The PDK used here is IHP SG13G2 with a modified .lib file: the timing, capacitance and power values were changed, while the .lef, .gds and wire RC files are unchanged. All results below are for the modified .lib, and differ from what the original PDK gives.

File: src/rtl/beezip_sched_pkg.sv
// Shared types and helpers for the bitmap issue scheduler.
package beezip_sched_pkg;

    // Largest bitmap width the scheduler is built for.
    localparam int MAX_W = 64;

    // Scheduler FSM states.
    typedef enum logic {
        IDLE  = 1'b0,
        ISSUE = 1'b1
    } sched_state_e;

    // Index width for a W-bit bitmap.
    function automatic int idx_width(input int w);
        return (w > 1) ? $clog2(w) : 1;
    endfunction

    // Binary encode a one-hot vector. OR-ing the set positions is enough
    // because at most one bit is set; an all-zero vector encodes to 0.
    function automatic logic [5:0] onehot_to_idx(input logic [MAX_W-1:0] onehot);
        logic [5:0] idx;
        idx = '0;
        for (int i = 0; i < MAX_W; i++) begin
            if (onehot[i]) begin
                idx = idx | 6'(i);
            end
        end
        return idx;
    endfunction

endpackage

File: src/rtl/priority_selector.sv
// Lowest-index-first one-hot selector: grants the least significant set bit.
module priority_selector #(
    parameter int W = 16
) (
    input  logic [W-1:0] input_vec,
    output logic [W-1:0] grant
);

    // Each bit wins only when no lower-index request is present.
    generate
        for (genvar gi = 0; gi < W; gi++) begin : g_grant
            localparam logic [W-1:0] BELOW = (W'(1) << gi) - W'(1);
            assign grant[gi] = input_vec[gi] & ~(|(input_vec & BELOW));
        end
    endgenerate

endmodule

File: src/rtl/bitmap_issue_scheduler.sv
// Serialises a request bitmap into a valid/ready stream of one-hot grants,
// lowest index first, tagged with the job id and marked on the last beat.
module bitmap_issue_scheduler
    import beezip_sched_pkg::*;
#(
    parameter  int W     = 16,
    parameter  int TAG_W = 8,
    localparam int IDX_W = idx_width(W)
) (
    input  logic             clk,
    input  logic             rst_n,
    input  logic             in_valid,
    output logic             in_ready,
    input  logic [W-1:0]     in_bitmap,
    input  logic [TAG_W-1:0] in_tag,
    input  logic             flush,
    output logic             out_valid,
    input  logic             out_ready,
    output logic [W-1:0]     out_onehot,
    output logic [IDX_W-1:0] out_idx,
    output logic [TAG_W-1:0] out_tag,
    output logic [IDX_W:0]   out_seq,
    output logic             out_last
);

    sched_state_e     state_reg, state_next;
    logic [W-1:0]     pending_reg, pending_next;
    logic [TAG_W-1:0] tag_reg, tag_next;
    logic [IDX_W:0]   seq_reg, seq_next;
    logic [W-1:0]     grant;
    logic             beat_last;
    logic             load_job;

    priority_selector #(.W(W)) u_priority_selector (
        .input_vec (pending_reg),
        .grant     (grant)
    );

    // The current grant is the final one when nothing else stays pending.
    // An empty job therefore yields a single all-zero last beat.
    assign beat_last = ((pending_reg & ~grant) == '0);

    // State register.
    always_ff @(posedge clk or negedge rst_n) begin
        if (!rst_n) begin
            state_reg <= IDLE;
        end else begin
            state_reg <= state_next;
        end
    end

    // Job context registers: remaining requests, tag and beat counter.
    always_ff @(posedge clk or negedge rst_n) begin
        if (!rst_n) begin
            pending_reg <= '0;
            tag_reg     <= '0;
            seq_reg     <= '0;
        end else begin
            pending_reg <= pending_next;
            tag_reg     <= tag_next;
            seq_reg     <= seq_next;
        end
    end

    // Next-state and job context update; flush wins over any beat or reload.
    always_comb begin
        state_next   = state_reg;
        pending_next = pending_reg;
        tag_next     = tag_reg;
        seq_next     = seq_reg;
        load_job     = 1'b0;
        case (state_reg)
            IDLE: begin
                if (in_valid) begin
                    load_job   = 1'b1;
                    state_next = ISSUE;
                end
            end
            ISSUE: begin
                if (flush) begin
                    state_next   = IDLE;
                    pending_next = '0;
                end else if (out_ready) begin
                    if (!beat_last) begin
                        pending_next = pending_reg & ~grant;
                        seq_next     = seq_reg + 1'b1;
                    end else if (in_valid) begin
                        // Back-to-back job: reload while staying in ISSUE.
                        load_job = 1'b1;
                    end else begin
                        state_next = IDLE;
                    end
                end
            end
            default: state_next = IDLE;
        endcase
        if (load_job) begin
            pending_next = in_bitmap;
            tag_next     = in_tag;
            seq_next     = '0;
        end
    end

    // Stream outputs from registered state; in_ready opens on the last beat.
    always_comb begin
        out_valid  = 1'b0;
        in_ready   = 1'b0;
        out_onehot = '0;
        out_idx    = '0;
        out_last   = 1'b0;
        case (state_reg)
            IDLE: begin
                in_ready = 1'b1;
            end
            ISSUE: begin
                out_valid  = 1'b1;
                out_onehot = grant;
                out_idx    = IDX_W'(onehot_to_idx(MAX_W'(grant)));
                out_last   = beat_last;
                in_ready   = !flush && out_ready && beat_last;
            end
            default: begin
                out_valid = 1'b0;
            end
        endcase
    end

    assign out_tag = tag_reg;
    assign out_seq = seq_reg;

endmodule

File: config.mk
export PLATFORM = ihp-sg13g2
export DESIGN_NAME = bitmap_issue_scheduler
export DESIGN_NICKNAME = d
export VERILOG_FILES = /design/src/rtl/beezip_sched_pkg.sv /design/src/rtl/priority_selector.sv /design/src/rtl/bitmap_issue_scheduler.sv
export SDC_FILE = /design/constraint.sdc
export NUM_CORES = 1
export LEC_CHECK = 0
export BUFFER_PORTS_ARGS = -buffer_cell sg13g2_buf_2
export CAP_MARGIN = 20
export CORE_MARGIN = 25
export CORE_UTILIZATION = 55
export DETAILED_ROUTE_END_ITERATION = 10
export LIB_FILES = /design/modified/sg13g2_stdcell_typ_1p20V_25C.lib
export PLACE_DENSITY = 0.84
export SLEW_MARGIN = 30
export SYNTH_ARGS = -nofsm -noshare
export SYNTH_HDL_FRONTEND = slang
export SYNTH_SLANG_ARGS = --single-unit
File: constraint.sdc
create_clock -name clk -period 5.05 [get_ports clk]
set_input_delay 0.2525 -clock clk [delete_from_list [all_inputs] [get_ports clk]]
set_output_delay 0.2525 -clock clk [all_outputs]
set_load 0.01 [all_outputs]
File: ihp-sg13g2_excerpts/config.mk
# From ihp-sg13g2/config.mk (excerpt)
# The design's config.mk overrides what is set with ?=.
export DONT_USE_CELLS += \
sg13g2_lgcp_1 \
sg13g2_sighold \
sg13g2_slgcp_1 \
sg13g2_dfrbp_2
export CORE_MARGIN ?= 17.5
export PLACE_DENSITY ?= 0.65
export MIN_ROUTING_LAYER    ?= Metal2
export MAX_ROUTING_LAYER    ?= Metal5
File: ihp-sg13g2_excerpts/tech.lef
# From ihp-sg13g2/lef/sg13g2_tech.lef (excerpt)
LAYER Metal1
  TYPE ROUTING ;
  DIRECTION HORIZONTAL ;
  PITCH 0.42 ;
  WIDTH 0.16 ;
END Metal1
LAYER Metal2
  TYPE ROUTING ;
  DIRECTION VERTICAL ;
  PITCH 0.48 ;
  WIDTH 0.20 ;
END Metal2
LAYER Metal3
  TYPE ROUTING ;
  DIRECTION HORIZONTAL ;
  PITCH 0.42 ;
  WIDTH 0.20 ;
END Metal3
LAYER Metal4
  TYPE ROUTING ;
  DIRECTION VERTICAL ;
  PITCH 0.48 ;
  WIDTH 0.20 ;
END Metal4
LAYER Metal5
  TYPE ROUTING ;
  DIRECTION HORIZONTAL ;
  PITCH 0.42 ;
  WIDTH 0.20 ;
END Metal5
# From ihp-sg13g2/lef/sg13g2_stdcell.lef (excerpt)
SITE CoreSite
  CLASS CORE ;
  SIZE 0.48 BY 3.78 ;
END CoreSite
File: ihp-sg13g2_excerpts/setRC.tcl
# From ihp-sg13g2/setRC.tcl (excerpt)
# Resistance in kohm and capacitance in pF, per um of wire. Final timing uses extracted values instead.
set_layer_rc -layer Metal2 -resistance 2.53519E-03 -capacitance 1.69121E-04
set_layer_rc -layer Metal3 -resistance 1.54329E-03 -capacitance 1.82832E-04
set_layer_rc -layer Metal4 -resistance 6.31424E-04 -capacitance 1.66454E-04
set_layer_rc -layer Metal5 -resistance 6.84051E-04 -capacitance 8.57431E-05
set_wire_rc -signal -resistance 2.07259E-03 -capacitance 1.73072E-04
set_wire_rc -clock -resistance 2.48603E-03 -capacitance 1.44812E-04
File: ihp-sg13g2_excerpts/modified/cells.lib
/* modified .lib (not the original values) */
/* Excerpt of the modified library that the flow read. Cells: for some kinds of gate, the type with
   the most total area after synthesis of the first run. It also covers part of the worst setup path
   after layout of the first run. Delay tables are given for some arcs of that path, cut to the rows
   and columns near its slews and loads. Where several tables fit an arc's edges, the slowest sets
   its delay; tables that set no delay on this path are left out. The other tables are samples, cut
   to their first index points. Everything else is left out. */
/* /design/modified/sg13g2_stdcell_typ_1p20V_25C.lib (modified) */
library (sg13g2_stdcell_typ_1p20V_25C) {
  delay_model : table_lookup;
  capacitive_load_unit (1,pf);
  leakage_power_unit : "1pW";
  time_unit : "1ns";
  voltage_unit : "1V";
  input_threshold_pct_fall : 50;
  input_threshold_pct_rise : 50;
  nom_voltage : 1.2;
  output_threshold_pct_fall : 50;
  output_threshold_pct_rise : 50;
  slew_lower_threshold_pct_fall : 20;
  slew_lower_threshold_pct_rise : 20;
  slew_upper_threshold_pct_fall : 80;
  slew_upper_threshold_pct_rise : 80;
  power_lut_template (POWER_7x7ds1) {
    variable_1 : input_transition_time;
    variable_2 : total_output_net_capacitance;
  }
  lu_table_template (TIMING_DELAY_7x7ds1) {
    variable_1 : input_net_transition;
    variable_2 : total_output_net_capacitance;
  }
  power_lut_template (passive_POWER_7x1ds1) {
    variable_1 : input_transition_time;
  }
  cell (sg13g2_a21o_2) {
    area : 14.5152;
    pin (X) {
      direction : "output";
      function : "((A1*A2)+B1)";
      timing () {
        related_pin : "A2";
        timing_sense : positive_unate;
        timing_type : combinational;
        when : "!B1";
        cell_rise (TIMING_DELAY_7x7ds1) {
          index_1 ("0.0186, 0.0966");
          index_2 ("0.001, 0.0468");
          values ( \
            "0.112593, 0.20927", \
            "0.155195, 0.25262" \
          );
        }
      }
    }
    pin (A1) {
      direction : "input";
      capacitance : 0.00362341;
    }
    pin (A2) {
      direction : "input";
      capacitance : 0.00361547;
    }
    pin (B1) {
      direction : "input";
      capacitance : 0.00343566;
    }
  }
  cell (sg13g2_a21oi_1) {
    area : 9.072;
    cell_leakage_power : 54.949;
    pin (Y) {
      direction : "output";
      function : "!((A1*A2)+B1)";
    }
    pin (A1) {
      direction : "input";
      capacitance : 0.0037674;
    }
    pin (A2) {
      direction : "input";
      capacitance : 0.00381186;
    }
    pin (B1) {
      direction : "input";
      capacitance : 0.00359786;
    }
  }
  cell (sg13g2_and3_1) {
    area : 12.7008;
    cell_leakage_power : 89.4638;
    pin (X) {
      direction : "output";
      function : "(A*B*C)";
    }
    pin (A) {
      direction : "input";
      capacitance : 0.00225679;
    }
    pin (B) {
      direction : "input";
      capacitance : 0.00223782;
    }
    pin (C) {
      direction : "input";
      capacitance : 0.00224501;
    }
  }
  cell (sg13g2_and4_1) {
    area : 14.5152;
    pin (X) {
      direction : "output";
      function : "(A*B*C*D)";
      timing () {
        related_pin : "C";
        timing_sense : positive_unate;
        timing_type : combinational;
        cell_rise (TIMING_DELAY_7x7ds1) {
          index_1 ("0.174, 0.3294, 0.6408");
          index_2 ("0.001, 0.0234");
          values ( \
            "0.248652, 0.362085", \
            "0.294172, 0.411837", \
            "0.362064, 0.487102" \
          );
        }
      }
    }
    pin (A) {
      direction : "input";
      capacitance : 0.0021091;
    }
    pin (B) {
      direction : "input";
      capacitance : 0.00222125;
    }
    pin (C) {
      direction : "input";
      capacitance : 0.00221716;
    }
    pin (D) {
      direction : "input";
      capacitance : 0.00222424;
    }
  }
  cell (sg13g2_buf_1) {
    area : 7.2576;
    pin (X) {
      direction : "output";
      function : "A";
      timing () {
        related_pin : "A";
        timing_sense : positive_unate;
        timing_type : combinational;
        cell_rise (TIMING_DELAY_7x7ds1) {
          index_1 ("0.0186, 0.0966, 0.174");
          index_2 ("0.0234, 0.039, 0.0648");
          values ( \
            "0.0980178, 0.135057, 0.196196", \
            "0.126844, 0.163944, 0.224986", \
            "0.145162, 0.182192, 0.243337" \
          );
        }
      }
    }
    pin (A) {
      direction : "input";
      capacitance : 0.00269343;
    }
  }
  cell (sg13g2_buf_8) {
    area : 23.5872;
    cell_leakage_power : 464.102;
    pin (X) {
      direction : "output";
      function : "A";
    }
    pin (A) {
      direction : "input";
      capacitance : 0.0101933;
    }
  }
  cell (sg13g2_dfrbpq_1) {
    area : 48.9888;
    cell_leakage_power : 255.258;
    pin (Q) {
      direction : "output";
      function : "IQ";
      timing () {
        related_pin : "CLK";
        timing_sense : non_unate;
        timing_type : rising_edge;
        cell_fall (TIMING_DELAY_7x7ds1) {
          index_1 ("0.0186, 0.0966");
          index_2 ("0.0234, 0.039");
          values ( \
            "0.322042, 0.375346", \
            "0.380154, 0.433669" \
          );
        }
      }
    }
    pin (CLK) {
      direction : "input";
      capacitance : 0.00312974;
      internal_power () {
        rise_power (passive_POWER_7x1ds1) {
          index_1 ("0.0186, 0.0966");
          values ( \
            "0.00938978, 0.00906142" \
          );
        }
      }
    }
    pin (D) {
      direction : "input";
      capacitance : 0.00160417;
    }
    pin (RESET_B) {
      direction : "input";
      capacitance : 0.00574793;
    }
    ff (IQ,IQN) {
      clear : "RESET_B'";
      clocked_on : "CLK";
      next_state : "D";
    }
  }
  cell (sg13g2_inv_1) {
    area : 5.4432;
    cell_leakage_power : 32.1316;
    pin (Y) {
      direction : "output";
      function : "!(A)";
      timing () {
        related_pin : "A";
        timing_sense : negative_unate;
        timing_type : combinational;
        cell_rise (TIMING_DELAY_7x7ds1) {
          index_1 ("0.0186, 0.0966");
          index_2 ("0.001, 0.0234, 0.039");
          values ( \
            "0.0189195, 0.0781051, 0.117886", \
            "0.0366467, 0.117189, 0.158555" \
          );
        }
      }
    }
    pin (A) {
      direction : "input";
      capacitance : 0.00249468;
    }
  }
  cell (sg13g2_mux2_1) {
    area : 18.144;
    cell_leakage_power : 113.316;
    pin (X) {
      direction : "output";
      function : "(!S*A0)+(S*A1)";
      timing () {
        related_pin : "A0";
        timing_sense : positive_unate;
        timing_type : combinational;
        cell_rise (TIMING_DELAY_7x7ds1) {
          index_1 ("0.0186, 0.0966, 0.174");
          index_2 ("0.001, 0.0234, 0.039");
          values ( \
            "0.0676534, 0.128128, 0.16614", \
            "0.0980647, 0.158824, 0.196918", \
            "0.118759, 0.180283, 0.2185" \
          );
        }
      }
    }
    pin (A0) {
      direction : "input";
      capacitance : 0.00261372;
    }
    pin (A1) {
      direction : "input";
      capacitance : 0.00271153;
    }
    pin (S) {
      direction : "input";
      capacitance : 0.00474729;
    }
  }
  cell (sg13g2_nand2_1) {
    area : 7.2576;
    cell_leakage_power : 38.9979;
    pin (Y) {
      direction : "output";
      function : "!(A*B)";
      timing () {
        related_pin : "B";
        timing_sense : negative_unate;
        timing_type : combinational;
        cell_fall (TIMING_DELAY_7x7ds1) {
          index_1 ("0.0186, 0.0966, 0.174");
          index_2 ("0.001, 0.0234");
          values ( \
            "0.0347103, 0.126893", \
            "0.0590975, 0.163409", \
            "0.0732315, 0.194395" \
          );
        }
      }
      internal_power () {
        related_pin : "B";
        rise_power (POWER_7x7ds1) {
          index_1 ("0.0186, 0.0966");
          index_2 ("0.001, 0.0234, 0.039");
          values ( \
            "0.00182224, 0.00196007, 0.00193701", \
            "0.00167973, 0.0018329, 0.00183776" \
          );
        }
      }
    }
    pin (A) {
      direction : "input";
      capacitance : 0.00291479;
    }
    pin (B) {
      direction : "input";
      capacitance : 0.0030079;
    }
  }
  cell (sg13g2_nor2_1) {
    area : 7.2576;
    cell_leakage_power : 48.9249;
    pin (Y) {
      direction : "output";
      function : "!(A+B)";
    }
    pin (A) {
      direction : "input";
      capacitance : 0.00307109;
    }
    pin (B) {
      direction : "input";
      capacitance : 0.00294825;
    }
  }
  cell (sg13g2_nor4_2) {
    area : 21.7728;
    pin (Y) {
      direction : "output";
      function : "!(A+B+C+D)";
      timing () {
        related_pin : "B";
        timing_sense : negative_unate;
        timing_type : combinational;
        cell_rise (TIMING_DELAY_7x7ds1) {
          index_1 ("0.174, 0.3294");
          index_2 ("0.001, 0.0468");
          values ( \
            "0.134938, 0.390519", \
            "0.155642, 0.42716" \
          );
        }
      }
    }
    pin (A) {
      direction : "input";
      capacitance : 0.00581647;
    }
    pin (B) {
      direction : "input";
      capacitance : 0.00577433;
    }
    pin (C) {
      direction : "input";
      capacitance : 0.00572878;
    }
    pin (D) {
      direction : "input";
      capacitance : 0.00558931;
    }
  }
  cell (sg13g2_o21ai_1) {
    area : 9.072;
    cell_leakage_power : 88.648;
    pin (Y) {
      direction : "output";
      function : "!((A1+A2)*B1)";
      timing () {
        related_pin : "A2";
        timing_sense : negative_unate;
        timing_type : combinational;
        cell_rise (TIMING_DELAY_7x7ds1) {
          index_1 ("0.174, 0.3294, 0.6408");
          index_2 ("0.001, 0.0234");
          values ( \
            "0.129165, 0.341286", \
            "0.164608, 0.418275", \
            "0.216918, 0.541197" \
          );
        }
      }
      internal_power () {
        related_pin : "B1";
        rise_power (POWER_7x7ds1) {
          index_1 ("0.0186, 0.0966");
          index_2 ("0.001, 0.0234, 0.039");
          values ( \
            "0.00115651, 0.00150723, 0.00150202", \
            "0.00105178, 0.00134604, 0.00137266" \
          );
        }
      }
    }
    pin (A1) {
      direction : "input";
      capacitance : 0.00350641;
    }
    pin (A2) {
      direction : "input";
      capacitance : 0.00347422;
    }
    pin (B1) {
      direction : "input";
      capacitance : 0.00333802;
    }
  }
  cell (sg13g2_or3_1) {
    area : 12.7008;
    cell_leakage_power : 107.292;
    pin (X) {
      direction : "output";
      function : "(A+B+C)";
      timing () {
        related_pin : "A";
        timing_sense : positive_unate;
        timing_type : combinational;
        cell_rise (TIMING_DELAY_7x7ds1) {
          index_1 ("0.0186, 0.0966");
          index_2 ("0.001, 0.0234, 0.039");
          values ( \
            "0.0742399, 0.152027, 0.202293", \
            "0.121258, 0.199499, 0.249719" \
          );
        }
      }
    }
    pin (A) {
      direction : "input";
      capacitance : 0.00295742;
    }
    pin (B) {
      direction : "input";
      capacitance : 0.0028815;
    }
    pin (C) {
      direction : "input";
      capacitance : 0.00273951;
    }
  }
}
The following results are with the modified .lib, not the original.
**Word level (Yosys, flattened, before mapping)**

Index checks and enable logic that the tools add are counted.

- Flip-flop bits (word level): 30
- Logic and storage cells: 112

- Add/subtract/negate cells: 1
- Equal/unequal tests: 3
- Muxes and demuxes: 48
- Bitwise gates (word level): 33
- Reduce and logical (&&, ||, !) cells: 23

Operators with widths:

| kind | number |
|---|---|
| $mux W16 | 6 |
| $mux W4 | 18 |
| $mux W5 | 5 |
| $and A16 B16 Y16 | 1 |
| $logic_not A16 Y1 | 1 |
| $not A1 Y1 | 16 |
| $not A16 Y16 | 1 |
| $and A1 B1 Y1 | 15 |
| $reduce_or A15 Y1 | 1 |
| $reduce_or A14 Y1 | 1 |
| $reduce_or A13 Y1 | 1 |
| $mux W3 | 4 |
| $reduce_or A12 Y1 | 1 |
| $reduce_or A11 Y1 | 1 |
| $mux W1 | 10 |
| $reduce_or A10 Y1 | 1 |
| $reduce_or A9 Y1 | 1 |
| $reduce_or A8 Y1 | 1 |
| $reduce_or A7 Y1 | 1 |
| $pmux W1 S2 | 3 |
| $reduce_or A6 Y1 | 1 |
| $add A5 B1 Y5 const B | 1 |
| $reduce_or A5 Y1 | 1 |
| $mux W2 | 2 |
| 11 further kinds | 14 |

**Logic depth before layout (Yosys ltp)**

Gate-level depths: netlist of the first run.

- Word-level depth: 26
- Depth in mapped cells: 11
- Gate-level depth less buffers: 7

**Hierarchy**

From an unflattened synthesis of the first run, not the netlist that was laid out.

- Cells, all modules: 237
- Area total of the unflattened synthesis: 3596.1 um^2

By module, submodules not included:

| module | times used | cells an instance | area an instance (um^2) | sequential area each (um^2) |
|---|---|---|---|---|
| bitmap_issue_scheduler | 1 | 201 | 3291.3 | 1469.7 |
| priority_selector | 1 | 36 | 304.8 | 0.0 |

**Worst setup path before layout of the first run**

Ideal clock, no wire load.

- Path type: register to register
- Start: register pending_reg[3]
- End: register tag_reg[0] (netlist: out_tag[0])
- Setup time: 186 ps
- Arrival time: 1739 ps
- Slack: 3125 ps
- Cell stages (with the launch flop): 9
- Buffers on the path: 2
- Period minus slack after synthesis: 1925 ps
- Cells stage by stage: dfrbpq_1 > nor4_2 > nand3_1 > o21ai_1 > and4_1 > a21o_2 > buf_8 > buf_8 > mux2_1

- Word-level cells in the longest chain between the ends: 10

RTL lines:

| element | RTL line | text |
|---|---|---|
| from (decl) | bitmap_issue_scheduler.sv:27 | `logic [W-1:0] pending_reg, pending_next;` |
| from (signal assigned) | bitmap_issue_scheduler.sv:59 | `pending_reg <= pending_next;` |
| $reduce_or A15 Y1, or another cell as far along | priority_selector.sv:13 | `assign grant[gi] = input_vec[gi] & ~(\|(input_vec & BELOW));` |
| $not A1 Y1 | priority_selector.sv:13 |  |
| $and A1 B1 Y1 | priority_selector.sv:13 |  |
| $not A16 Y16 | bitmap_issue_scheduler.sv:41 | `assign beat_last = ((pending_reg & ~grant) == '0);` |
| $and A16 B16 Y16 (*) | bitmap_issue_scheduler.sv:41 |  |
| $logic_not A16 Y1 (*) | bitmap_issue_scheduler.sv:41 |  |
| $mux W1 (*) | bitmap_issue_scheduler.sv:84 | `if (!beat_last) begin` |
| $mux W1 (*) | bitmap_issue_scheduler.sv:83 | `end else if (out_ready) begin` |
| $mux W1 (*) | bitmap_issue_scheduler.sv:80 | `if (flush) begin` |
| $pmux W1 S2 (*) | bitmap_issue_scheduler.sv:72 | `case (state_reg)` |
| to (signal assigned) | bitmap_issue_scheduler.sv:60 | `tag_reg <= tag_next;` |
| to (decl) | bitmap_issue_scheduler.sv:28 | `logic [TAG_W-1:0] tag_reg, tag_next;` |

Mark *: on every way between the ends. The rest lies on a longest branch, timed or not.
A chain may end at the register's enable or synchronous reset.

**Worst setup path after layout of the first run**

- Start: register pending_reg[2]
- End: register pending_reg[2]

- Word-level cells in the longest chain between the ends: 12

RTL lines:

| element | RTL line |
|---|---|
| $reduce_or A15 Y1, or another cell as far along | priority_selector.sv:13 |
| $not A1 Y1 | priority_selector.sv:13 |
| $and A1 B1 Y1 | priority_selector.sv:13 |
| $not A16 Y16 | bitmap_issue_scheduler.sv:41, bitmap_issue_scheduler.sv:85 |
| $and A16 B16 Y16 (*) | bitmap_issue_scheduler.sv:41, bitmap_issue_scheduler.sv:85 |
| $logic_not A16 Y1 | bitmap_issue_scheduler.sv:41 |
| $mux W1 | bitmap_issue_scheduler.sv:84 |
| $mux W1 | bitmap_issue_scheduler.sv:83 |
| $mux W1 | bitmap_issue_scheduler.sv:80 |
| $pmux W1 S2 | bitmap_issue_scheduler.sv:72 |
| $ne A3 B2 Y1 (no line), or another cell as far along | - |
| $reduce_and A3 Y1 (no line) | - |

Mark *: on every way between the ends. The rest lies on a longest branch, timed or not. The select of a mux whose other input is x is not followed.

**The excerpt's cells in the synthesized netlist of the first run**

Instances and area:

| cell | number | area (um^2) |
|---|---|---|
| dfrbpq_1 | 30 | 1469.7 |
| o21ai_1 | 32 | 290.3 |
| nand2_1 | 36 | 261.3 |
| nor2_1 | 31 | 225.0 |
| mux2_1 | 9 | 163.3 |
| a21oi_1 | 16 | 145.2 |
| and3_1 | 7 | 88.9 |
| and4_1 | 6 | 87.1 |
| inv_1 | 16 | 87.1 |
| buf_8 | 3 | 70.8 |
| or3_1 | 5 | 63.5 |
| buf_1 | 8 | 58.1 |
| nor4_2 | 2 | 43.5 |
| a21o_2 | 1 | 14.5 |
| other types (13) | 64 | 649.4 |
| total | 266 | 3717.5 |

**Cell delays on the worst setup path of the routed design of the first run**

With extracted wires. A load is pins plus wire; the timer also models wire resistance, so a delay can differ from the table's value at that load.

- Path type: register to register
- Clock arrival at the launching flip-flop: 0.1848 ns

Arc by arc:

| cell | pins | transitions | input wire delay (ns) | input slew (ns) | load capacitance (pF) | cell delay (ns) | output arrival (ns) |
|---|---|---|---|---|---|---|---|
| dfrbpq_1 | CLK to Q | rise to fall | 0.0000 | 0.0324 | 0.0356 | 0.3738 | 0.5586 |
| nor4_2 | B to Y | fall to rise | 0.0004 | 0.1759 | 0.0345 | 0.3218 | 0.8809 |
| nand3_1 | A to Y | rise to fall | 0.0006 | 0.3077 | 0.0286 | 0.3338 | 1.2152 |
| o21ai_1 | A2 to Y | fall to rise | 0.0005 | 0.2836 | 0.0146 | 0.3010 | 1.5167 |
| and4_1 | C to X | rise to rise | 0.0001 | 0.2468 | 0.0098 | 0.3152 | 1.8321 |
| a21o_2 | A2 to X | rise to rise | 0.0001 | 0.0876 | 0.0369 | 0.2262 | 2.0583 |
| buf_1 | A to X | rise to rise | 0.0007 | 0.1136 | 0.0486 | 0.1902 | 2.2493 |
| buf_1 | A to X | rise to rise | 0.0006 | 0.1723 | 0.0325 | 0.1662 | 2.4160 |
| buf_1 | A to X | rise to rise | 0.0003 | 0.1178 | 0.0477 | 0.1892 | 2.6055 |
| nand2_1 | B to Y | rise to fall | 0.0006 | 0.1693 | 0.0056 | 0.0968 | 2.7028 |
| o21ai_1 | B1 to Y | fall to rise | 0.0001 | 0.0584 | 0.0036 | 0.0578 | 2.7607 |

- Arrival time: 2.7607 ns
- Data required time: 5.0271 ns
- Slack: 2.2664 ns

The following results are with the modified .lib, not the original.
==> flow_summary.ini, run 1 <==
[outcome]
status = finished, final reports clean

[yosys]
ys_types = 27
avgSynthCellArea_sq_um = 14.0
synth_fp_nets = 295
ys_warn_count = 1
seq_area_frac_synth_pct = 39.5
synth-seq-cells = 30
syn-instance-count = 266
netlist_area_sq_um = 3720

[setup_path]
path_cells = nor4_2, nand3_1, o21ai_1, and4_1, a21o_2, buf_1, buf_1, buf_1, nand2_1, o21ai_1
end_kind = flip-flop
arrival_ns = 2.76
critPathLaunch = pending_reg[2]$_DFFE_PN0P_
worstPathMaxFanout = 8
cp-start-kind = flip-flop
r2r_start = pending_reg[2]$_DFFE_PN0P_
cpMostUsedCell = buf_1
crit_required_ns = 5.03
crit_type = flip-flop to flip-flop
slowest_delay_ns = 0.37
cpMaxStageDelayCell = dfrbpq_1

[sta]
rsz0062_at_grt = no
finalSetupTns_ns = 0
max_freq_mhz = 359
drv_fanout = 0
period_minus_slack_ns = 2.78
drv_slew = 0
worst_slew_pin_slew_ns = 0.487
period_share_pct = 55.1
fin_skew_ns = 0.00588
hold_violations = 0
relSlewSlack_pct = 80.6
setup_viol = 0

[run]
maxCapViolations = 0

[floorplanning]
initial_utilization_pct = 57.4
taps = 0
io_pins = 65
fp.coreArea_sq_um = 6480
dieArea_sq_um = 17500
die_x_microns = 132
rows = 21
die_y_microns = 132

[route]
wl_per_cell_microns = 25.5
vias_per_cell = 6.39
drtIter0Drc = 181
drc_errors = 0
wirelength_microns = 8890
drtAntennaViolNets = 0
drtPass1Iterations = 4
dr_total_vias = 2231

[cts]
ctsRootBufferMaster = buf_4
cts-hold-fix-buffers = 0
cts_buffers = 9
cts_tree = built
htreeDepth = 3
postCtsSetupRepairBufs = 0
cts_sinks = 30
cts_resized = 0
cts.clk_slew.worst_paths_ns = 0.03
clock_latency_ns = 0.19
cts_buffer_depth = 2

[placed_design]
dp_hpwl_microns = 7230
gp_routability_congestion = 0.537
numPortBuffers = 64

[finish]
final_common_cell = buf_2
num_antenna_cells = 0
syn_to_final_growth_pct = 19.9
drive_gt1_share_pct = 22.3
final_cell_mix = buf_2, nand2_1, o21ai_1
fin_nets = 378
largest_reg_flops = 16

[power]
powerDensity_nw_per_um2 = 208
total_power_mw = 0.927
static-leakage-power_nw = 82.7
irDropWorstVdd_uv = 4700

[grt]
grt_pass1_wl_microns = 14000
grt_antenna_before_repair = 0
grt_pass1_vias = 2184
grt_max_degree = 9
grt_use_total_pct = 7.08
overflow = 0

[worst_hold_path]
min_path_type = primary input to flip-flop
hp-start = in_bitmap[4]
==> synthesized netlist by cell type <==
library cell	instances	area, sq um
inv_1	16	87.1
buf_1	8	58.1
nor4_2	2	43.5
nand2_1	36	261
a21oi_1	16	145
or3_1	5	63.5
and2_1	8	72.6
a221oi_1	3	43.5
and3_1	7	88.9
nor2_1	31	225
nand2b_1	7	63.5
or2_1	1	9.07
mux2_1	9	163
nand3b_1	2	25.4
or4_1	1	14.5
a22oi_1	5	54.2
and4_1	6	87.1
dfrbpq_1	30	1470
buf_8	3	70.8
nand4_1	7	76.2
nor4_1	6	65.3
o21ai_1	32	290
nor3_1	8	72.6
a21o_2	1	14.5
a21o_1	2	25.4
nand3_1	11	99.8
nor2b_1	3	27.2
==> metal layers <==
layer   global-route usage, %  vias to the layer above  routed length, microns
Metal1                      -                     1129                       -
Metal2                   18.4                      983                    4490
Metal3                   10.6                      110                    3760
Metal4                  0.236                        9                     551
Metal5                      0                        -                      88
==> worst max-delay path: cells and delay by family (launching register included) <==
kind	cells	cell delay [ns]
AOI/OAI and AO/OA	3	0.59
buffers and inverters	3	0.55
and+or+nand+nor	4	1.07
DFF	1	0.37
==> worst paths after layout <==
kind | slack (ns) | cells after the start | end
max in group asynchronous | 4.02 | 4 | pending_reg[8]$_DFFE_PN0P_
hold / removal | 0.24 | 3 | pending_reg[4]$_DFFE_PN0P_
min in group asynchronous | 0.31 | 1 | out_tag[4]$_DFFE_PN0P_
setup reg to reg | 2.27 | 10 | pending_reg[2]$_DFFE_PN0P_
hold reg to reg | 0.42 | 1 | out_tag[7]$_DFFE_PN0P_
setup / recovery | 2.27 | 10 | pending_reg[2]$_DFFE_PN0P_
==> layout make-up <==
| type | instances | area [sq um] |
|---|---|---|
| Clock buffer | 11 | 149 |
| Fill cell | 320 | 2020 |
| Inverter | 16 | 87.1 |
| Multi-Input combinational cell | 209 | 2030 |
| Sequential cell | 30 | 1470 |
| Timing Repair Buffer | 83 | 719 |
==> through the flow <==
step / cell area, sq um / std cells / utilization (%) / setup WS (ns) / hold WS, ns
CTS: 4460 / 349 / 68.8 / 2.34 / 0.232
floorplan: 3720 / 266 / - / 3.13 / 0.379
detailed placement: 4310 / 338 / 66.5 / 2.35 / 0.411
finish: 4460 / 349 / 68.8 / 2.27 / 0.242
global route: 4460 / 349 / 68.8 / 2.08 / 0.235
global placement: 4310 / 338 / 66.5 / 2.50 / 0.409
==> logic make-up after synthesis <==
kind of cell           after synthesis  synth area share, %
buffers and inverters               27                 5.81
flip-flops                          30                 39.5
AO/OA/AOI/OAI                       59                 15.4
AND/OR/NAND/NOR                    141                 34.8
multiplexers                         9                 4.39
==> power breakdown <==
part	internal [mW]	switching [mW]
registers	0.365	0.0538
logic	0.135	0.242
clock network	0.0684	0.0639
total	0.568	0.359
No activity file was read; power rests on OpenSTA's default activity.
==> run 2, diff against run 1 <==
- CORE_UTILIZATION: 55 -> 54
- PLACE_DENSITY: 0.84 -> 0.82
- clock period: 5.05 -> 2.9 ns (I/O delays scaled with it)
The following results are with the modified .lib, not the original.
==> run 2 against run 1 <==
  * Total power is 74% higher
  * Utilization is 0.29 points lower
  * Clock skew hardly changed
  * Flip-flop and latch count stayed put
  * Combinational power is 74% higher
  * Final cell count is 0.29% higher
  * Critical path type unchanged
  * Critical endpoint is now pending_reg[12]$_DFFE_PN0P_
  * Largest cell class unchanged
==> flow_summary.ini, run 2 (synthesis gave the netlist of run 1 again) <==
[setup_path]
worstPathMaxFanout = 8
crit_type = flip-flop to flip-flop
arrival_ns = 2.45
end_kind = flip-flop
rrSetupSlack_ns = 0.44
crit_required_ns = 2.89
cp-start-kind = flip-flop

[grt]
grt_pass1_wl_microns = 14000
grt_use_total_pct = 7.12
grt_pass1_vias = 2196
overflow = 0
grt_antenna_before_repair = 0
grt_max_degree = 9

[sta]
relSlewSlack_pct = 82.9
rsz0062_at_grt = no
worst_slew_pin_slew_ns = 0.430
setup_viol = 0
finalSetupTns_ns = 0
period_minus_slack_ns = 2.46
fin_skew_ns = 0.00602
drv_slew = 0
drv_fanout = 0
timing.hold.ws_ns = 0.133
period_share_pct = 84.7
max_freq_mhz = 407
hold_violations = 0

[route]
drtAntennaViolNets = 0
dr_total_vias = 2192
wirelength_microns = 8950
vias_per_cell = 6.26
drtIter0Drc = 182
wl_per_cell_microns = 25.6
drc_errors = 0
drtPass1Iterations = 6

[finish]
largest_reg_flops = 16
final_common_cell = buf_2
area.sequential_sq_um = 1470
utilization_pct = 68.5
num_antenna_cells = 0
fill_cells = 348
syn_to_final_growth_pct = 20.1
drive_gt1_share_pct = 22.3
multi_input_area_sq_um = 2030
final_cell_mix = buf_2, nand2_1, o21ai_1
fin_nets = 379

[outcome]
status = finished, final reports clean

[power]
total_power_mw = 1.62
powerDensity_nw_per_um2 = 362
static-leakage-power_nw = 80.6
pwr-share-clk_pct = 14.2
power.net_switching_mw = 0.627
combPwrFrac_pct = 40.7
p_seq_share_pct = 45.2
switching_share_pct = 38.8
internal-power_mw = 0.990
irDropWorstVdd_uv = 4430

[placed_design]
dp_hpwl_microns = 7320
numPortBuffers = 64
gp_routability_congestion = 0.523

[floorplanning]
die_x_microns = 133
taps = 0
dieArea_sq_um = 17700
io_pins = 65
rows = 21
die_y_microns = 133
initial_utilization_pct = 57.1
fp.coreArea_sq_um = 6520

[worst_hold_path]
min_path_type = primary input to flip-flop

[cts]
cts_sinks = 30
cts_resized = 0
htreeDepth = 3
cts_buffer_depth = 2
cts-hold-fix-buffers = 0
clock_latency_ns = 0.19
postCtsSetupRepairBufs = 0
ctsRootBufferMaster = buf_4
cts_tree = built
cts.clk_slew.worst_paths_ns = 0.03
cts_buffers = 9

[run]
maxCapViolations = 0
## run 2: through the flow
stage	setup WS, ns	cells	cell area [sq um]
3_3_place_gp	0.593	339	4310
6_report	0.443	350	4460
4_1_cts	0.460	350	4460
5_1_grt	0.192	350	4460
2_1_floorplan	0.975	266	3720
3_5_place_dp	0.476	339	4310
## run 2: critical path, stage by stage, from the launching register on
cell and delay [ns]:
dfrbpq_1 0.34, nor4_2 0.31, nand3_1 0.31, o21ai_1 0.30, and4_1 0.31, a21o_2 0.16
buf_1 0.14, buf_1 0.15, or4_1 0.13, nand4_1 0.10
## run 2: power groups by stage
stage | registers, mW | clock network (mW) | logic, mW
floorplan | 0.732 | 0 | 0.415
global placement | 0.730 | 0 | 0.645
detailed placement | 0.735 | 0 | 0.655
CTS | 0.730 | 0.233 | 0.660
global route | 0.747 | 0.258 | 0.742
finish | 0.730 | 0.229 | 0.657
## run 2: final cells by class
| type | count | share of cell area [%] |
|---|---|---|
| Multi-Input combinational cell | 209 | 45.5 |
| Sequential cell | 30 | 32.9 |
| Timing Repair Buffer | 84 | 16.3 |
| Clock buffer | 11 | 3.33 |
| Inverter | 16 | 1.95 |
## run 2: final timing paths
path                                       startpoint                           to  cells after the start
hold / removal                           in_bitmap[3]   pending_reg[3]$_DFFE_PN0P_                      3
min in group asynchronous                       rst_n       out_tag[7]$_DFFE_PN0P_                      1
max in group asynchronous                       rst_n   pending_reg[6]$_DFFE_PN0P_                      3
hold reg to reg                out_tag[0]$_DFFE_PN0P_       out_tag[0]$_DFFE_PN0P_                      1
setup / recovery           pending_reg[3]$_DFFE_PN0P_  pending_reg[12]$_DFFE_PN0P_                      9
setup reg to reg           pending_reg[3]$_DFFE_PN0P_  pending_reg[12]$_DFFE_PN0P_                      9
## run 2: metal layers
metal   track usage (%)  vias up  routed length (microns)
Metal1                -     1137                        -
Metal2             18.1      974                     4550
Metal3             11.1       81                     3990
Metal4           0.0261        0                      410
Metal5                0        -                        0
==> run 3, diff against run 2 <==
- ABC_AREA: not set -> 1
- CORE_UTILIZATION: 54 -> 48
- PLACE_DENSITY: 0.82 -> 0.77
- clock period: 2.9 -> 2.1 ns (I/O delays scaled with it)
The following results are with the modified .lib, not the original.
==> run 3 against run 2 <==
  * First-iteration DRC count down 12%
  * Flip-flop and latch count unchanged
  * Hold slack worse by 0.033 ns
  * Total power up 12%
  * Non-clock buffer count up 27
  * Final cell count up 17%
  * Utilization up 1.4 points
  * Cell area up 14%
  * Via count up 6.2%
  * Synthesized area up 0.20%
  * Global-route usage down 0.55 points
  * Critical path type unchanged
  * Largest cell class unchanged
  * Largest power group unchanged
==> flow_summary.ini, run 3 <==
[sta]
fin_skew_ns = 0.00462
max_freq_mhz = 484
relSlewSlack_pct = 91.1
period_minus_slack_ns = 2.07
period_share_pct = 98.4
finalSetupTns_ns = 0
timing.final.ws_setup_ns = 0.0335
rsz0062_at_grt = yes
drv_slew = 0
drv_fanout = 0
worst_slew_pin_slew_ns = 0.223
hold_violations = 0
setup_viol = 0

[cts]
ctsRootBufferMaster = buf_4
htreeDepth = 3
cts_buffer_depth = 2
cts_tree = built
cts.clk_slew.worst_paths_ns = 0.03
clock_latency_ns = 0.19
cts_buffers = 9
cts_sinks = 30
cts-hold-fix-buffers = 0

[yosys]
ys_types = 21
synth_top_cell_by_area = dfrbpq_1
synthTopCellsByArea = dfrbpq_1, nand2_1, nor2_1
synth_top_area_share_pct = 39.5
netlist_top_cells_count = nand2_1, nor2_1, nand3_1
seq_area_frac_synth_pct = 39.5
avgSynthCellArea_sq_um = 12.5
synth-seq-cells = 30
syn-instance-count = 299
ys_warn_count = 1
netlist_area_sq_um = 3720
synth_fp_nets = 328
synth_most_common_cell = nand2_1
ys.flop_type = dfrbpq_1

[setup_path]
slowest_delay_ns = 0.29
crit_type = flip-flop to flip-flop
cpMostUsedCell = nand2_2
arrival_ns = 2.08
r2r_cells = 18
path_cells = nor2_2, nand3_1, nor3_2, nand2_2, nor2_2, buf_1, nand2_1, nand2_1, nand3_1, nor2_2, nand3_1, nand2_2, nand2_2, nand2_2, buf_2, buf_8, nor2b_2, nor2_1
cpMaxStageDelayCell = dfrbpq_2
end_kind = flip-flop
critPathLaunch = pending_reg[0]$_DFFE_PN0P_
cp-start-kind = flip-flop
r2r-end = pending_reg[4]$_DFFE_PN0P_
r2r_start = pending_reg[0]$_DFFE_PN0P_
critPathCapture = pending_reg[4]$_DFFE_PN0P_
worstPathMaxFanout = 8
crit_required_ns = 2.12
rrSetupSlack_ns = 0.03

[route]
vias_per_cell = 5.66
drtAntennaViolNets = 0
drc_errors = 0
drtIter0Drc = 161
wl_per_cell_microns = 23.7
wirelength_microns = 9740
dr_total_vias = 2328
drtPass1Iterations = 5

[finish]
num_antenna_cells = 0
fill_cells = 363
largest_reg_flops = 16
final_common_cell = buf_2
drive_gt1_share_pct = 34.3
multi_input_area_sq_um = 2130
syn_to_final_growth_pct = 36.4
stdcell_count = 411
area.sequential_sq_um = 1470
final_cell_mix = buf_2, nor2_1, nand2_1
fin_nets = 440

[placed_design]
numPortBuffers = 64
gp_routability_congestion = 0.521
dp_hpwl_microns = 7470
dp_slack_ns = 0.112
dp.cells = 385

[power]
irDropWorstVdd_uv = 4670
power.net_switching_mw = 0.579
static-leakage-power_nw = 93.0
p_seq_share_pct = 47.7
pwr-share-clk_pct = 17.4
combPwrFrac_pct = 34.9
switching_share_pct = 32.0
internal-power_mw = 1.23
powerDensity_nw_per_um2 = 356

[worst_hold_path]
min_path_type = primary input to flip-flop

[floorplanning]
io_pins = 65
rows = 22
fp.coreArea_sq_um = 7260
die_y_microns = 138
initial_utilization_pct = 51.3
dieArea_sq_um = 19100
taps = 0
die_x_microns = 138

[grt]
grt_pass1_vias = 2261
overflow = 0
grt_use_total_pct = 6.57
grt_antenna_before_repair = 0
grt_pass1_wl_microns = 14200
grt_max_degree = 9

[outcome]
status = finished, final reports clean

[run]
maxCapViolations = 0
## run 3: cell count changes after synthesis, sizes merged, moves of 6 or more
cell	change
nand2	+40
o21ai	-27
nor2	+23
nand3	+22
nor2b	+15
nor3	+13
inv	+11
a21oi	-8
and2	-7
and3	-6
and4	-6
## run 3: how the worst min path moves through the flow
stage / start / to / slack, ns / cells after the start
after floorplan: in_bitmap[0] / pending_reg[0]$_DFFE_PN0P_ / 0.24 / 2
after global placement: in_tag[0] / out_tag[0]$_DFFE_PN0P_ / 0.30 / 2
after detailed placement: in_tag[4] / out_tag[4]$_DFFE_PN0P_ / 0.30 / 2
after CTS: in_tag[0] / out_tag[0]$_DFFE_PN0P_ / 0.09 / 2
after global routing: in_tag[0] / out_tag[0]$_DFFE_PN0P_ / 0.07 / 2
final: in_tag[0] / out_tag[0]$_DFFE_PN0P_ / 0.10 / 2
## run 3: kinds of logic (layout without fill, tap and decap cells)
logic type      count (synthesis)  after routing  share of synthesized area [%]
simple gates                  211            211                           47.1
buf+inv                        37            149                           6.43
flops                          30             30                           39.5
compound gates                 13             13                           3.17
mux                             8              8                           3.90
## run 3: layer usage
metal / GRT usage (%) / part of all wire (%) / wire length (microns)
Metal2: 15.8 / 50 / 4840
Metal3: 11.0 / 45 / 4430
Metal4: 0 / 4.7 / 454
Metal5: 0 / 0.18 / 18
## run 3: what timing repair did
item / CTS / global route
setup endpoints to repair: 0 / 27
hold endpoints to repair: 0 / 0
setup buffers: 0 / 15
gates resized for setup: 0 / 63
## run 3: metrics by stage
step	cell area, sq um	hold slack, ns	power, mW	utilization (%)
6_report	5080	0.100	1.81	69.9
3_5_place_dp	4480	0.302	1.37	61.6
2_1_floorplan	3720	0.236	1.16	-
4_1_cts	4620	0.0877	1.69	63.7
3_3_place_gp	4480	0.298	1.36	61.6
5_1_grt	5080	0.0733	1.93	69.9
## run 3: cell type report
type | count | share of cell area [%]
inverter | 27 | 3.00
clock buffer | 11 | 2.93
timing repair buffer | 111 | 23.1
multi-input combinational | 232 | 42.0
sequential | 30 | 29.0
## run 3: power by group through the flow
stage                     Clock (mW)  Sequential, mW  Combinational, mW
after floorplan                    0           0.860              0.305
after global placement             0           0.863              0.499
after detailed placement           0           0.863              0.508
after CTS                      0.324           0.859              0.510
after global routing           0.355           0.876              0.698
final                          0.314           0.863              0.632
## run 3: critical path, delay by kind of cell (launching register included)
| family | cells | cell delay (ns) |
|---|---|---|
| DFF | 1 | 0.29 |
| and+or+nand+nor | 15 | 1.34 |
| buffers and inverters | 3 | 0.26 |
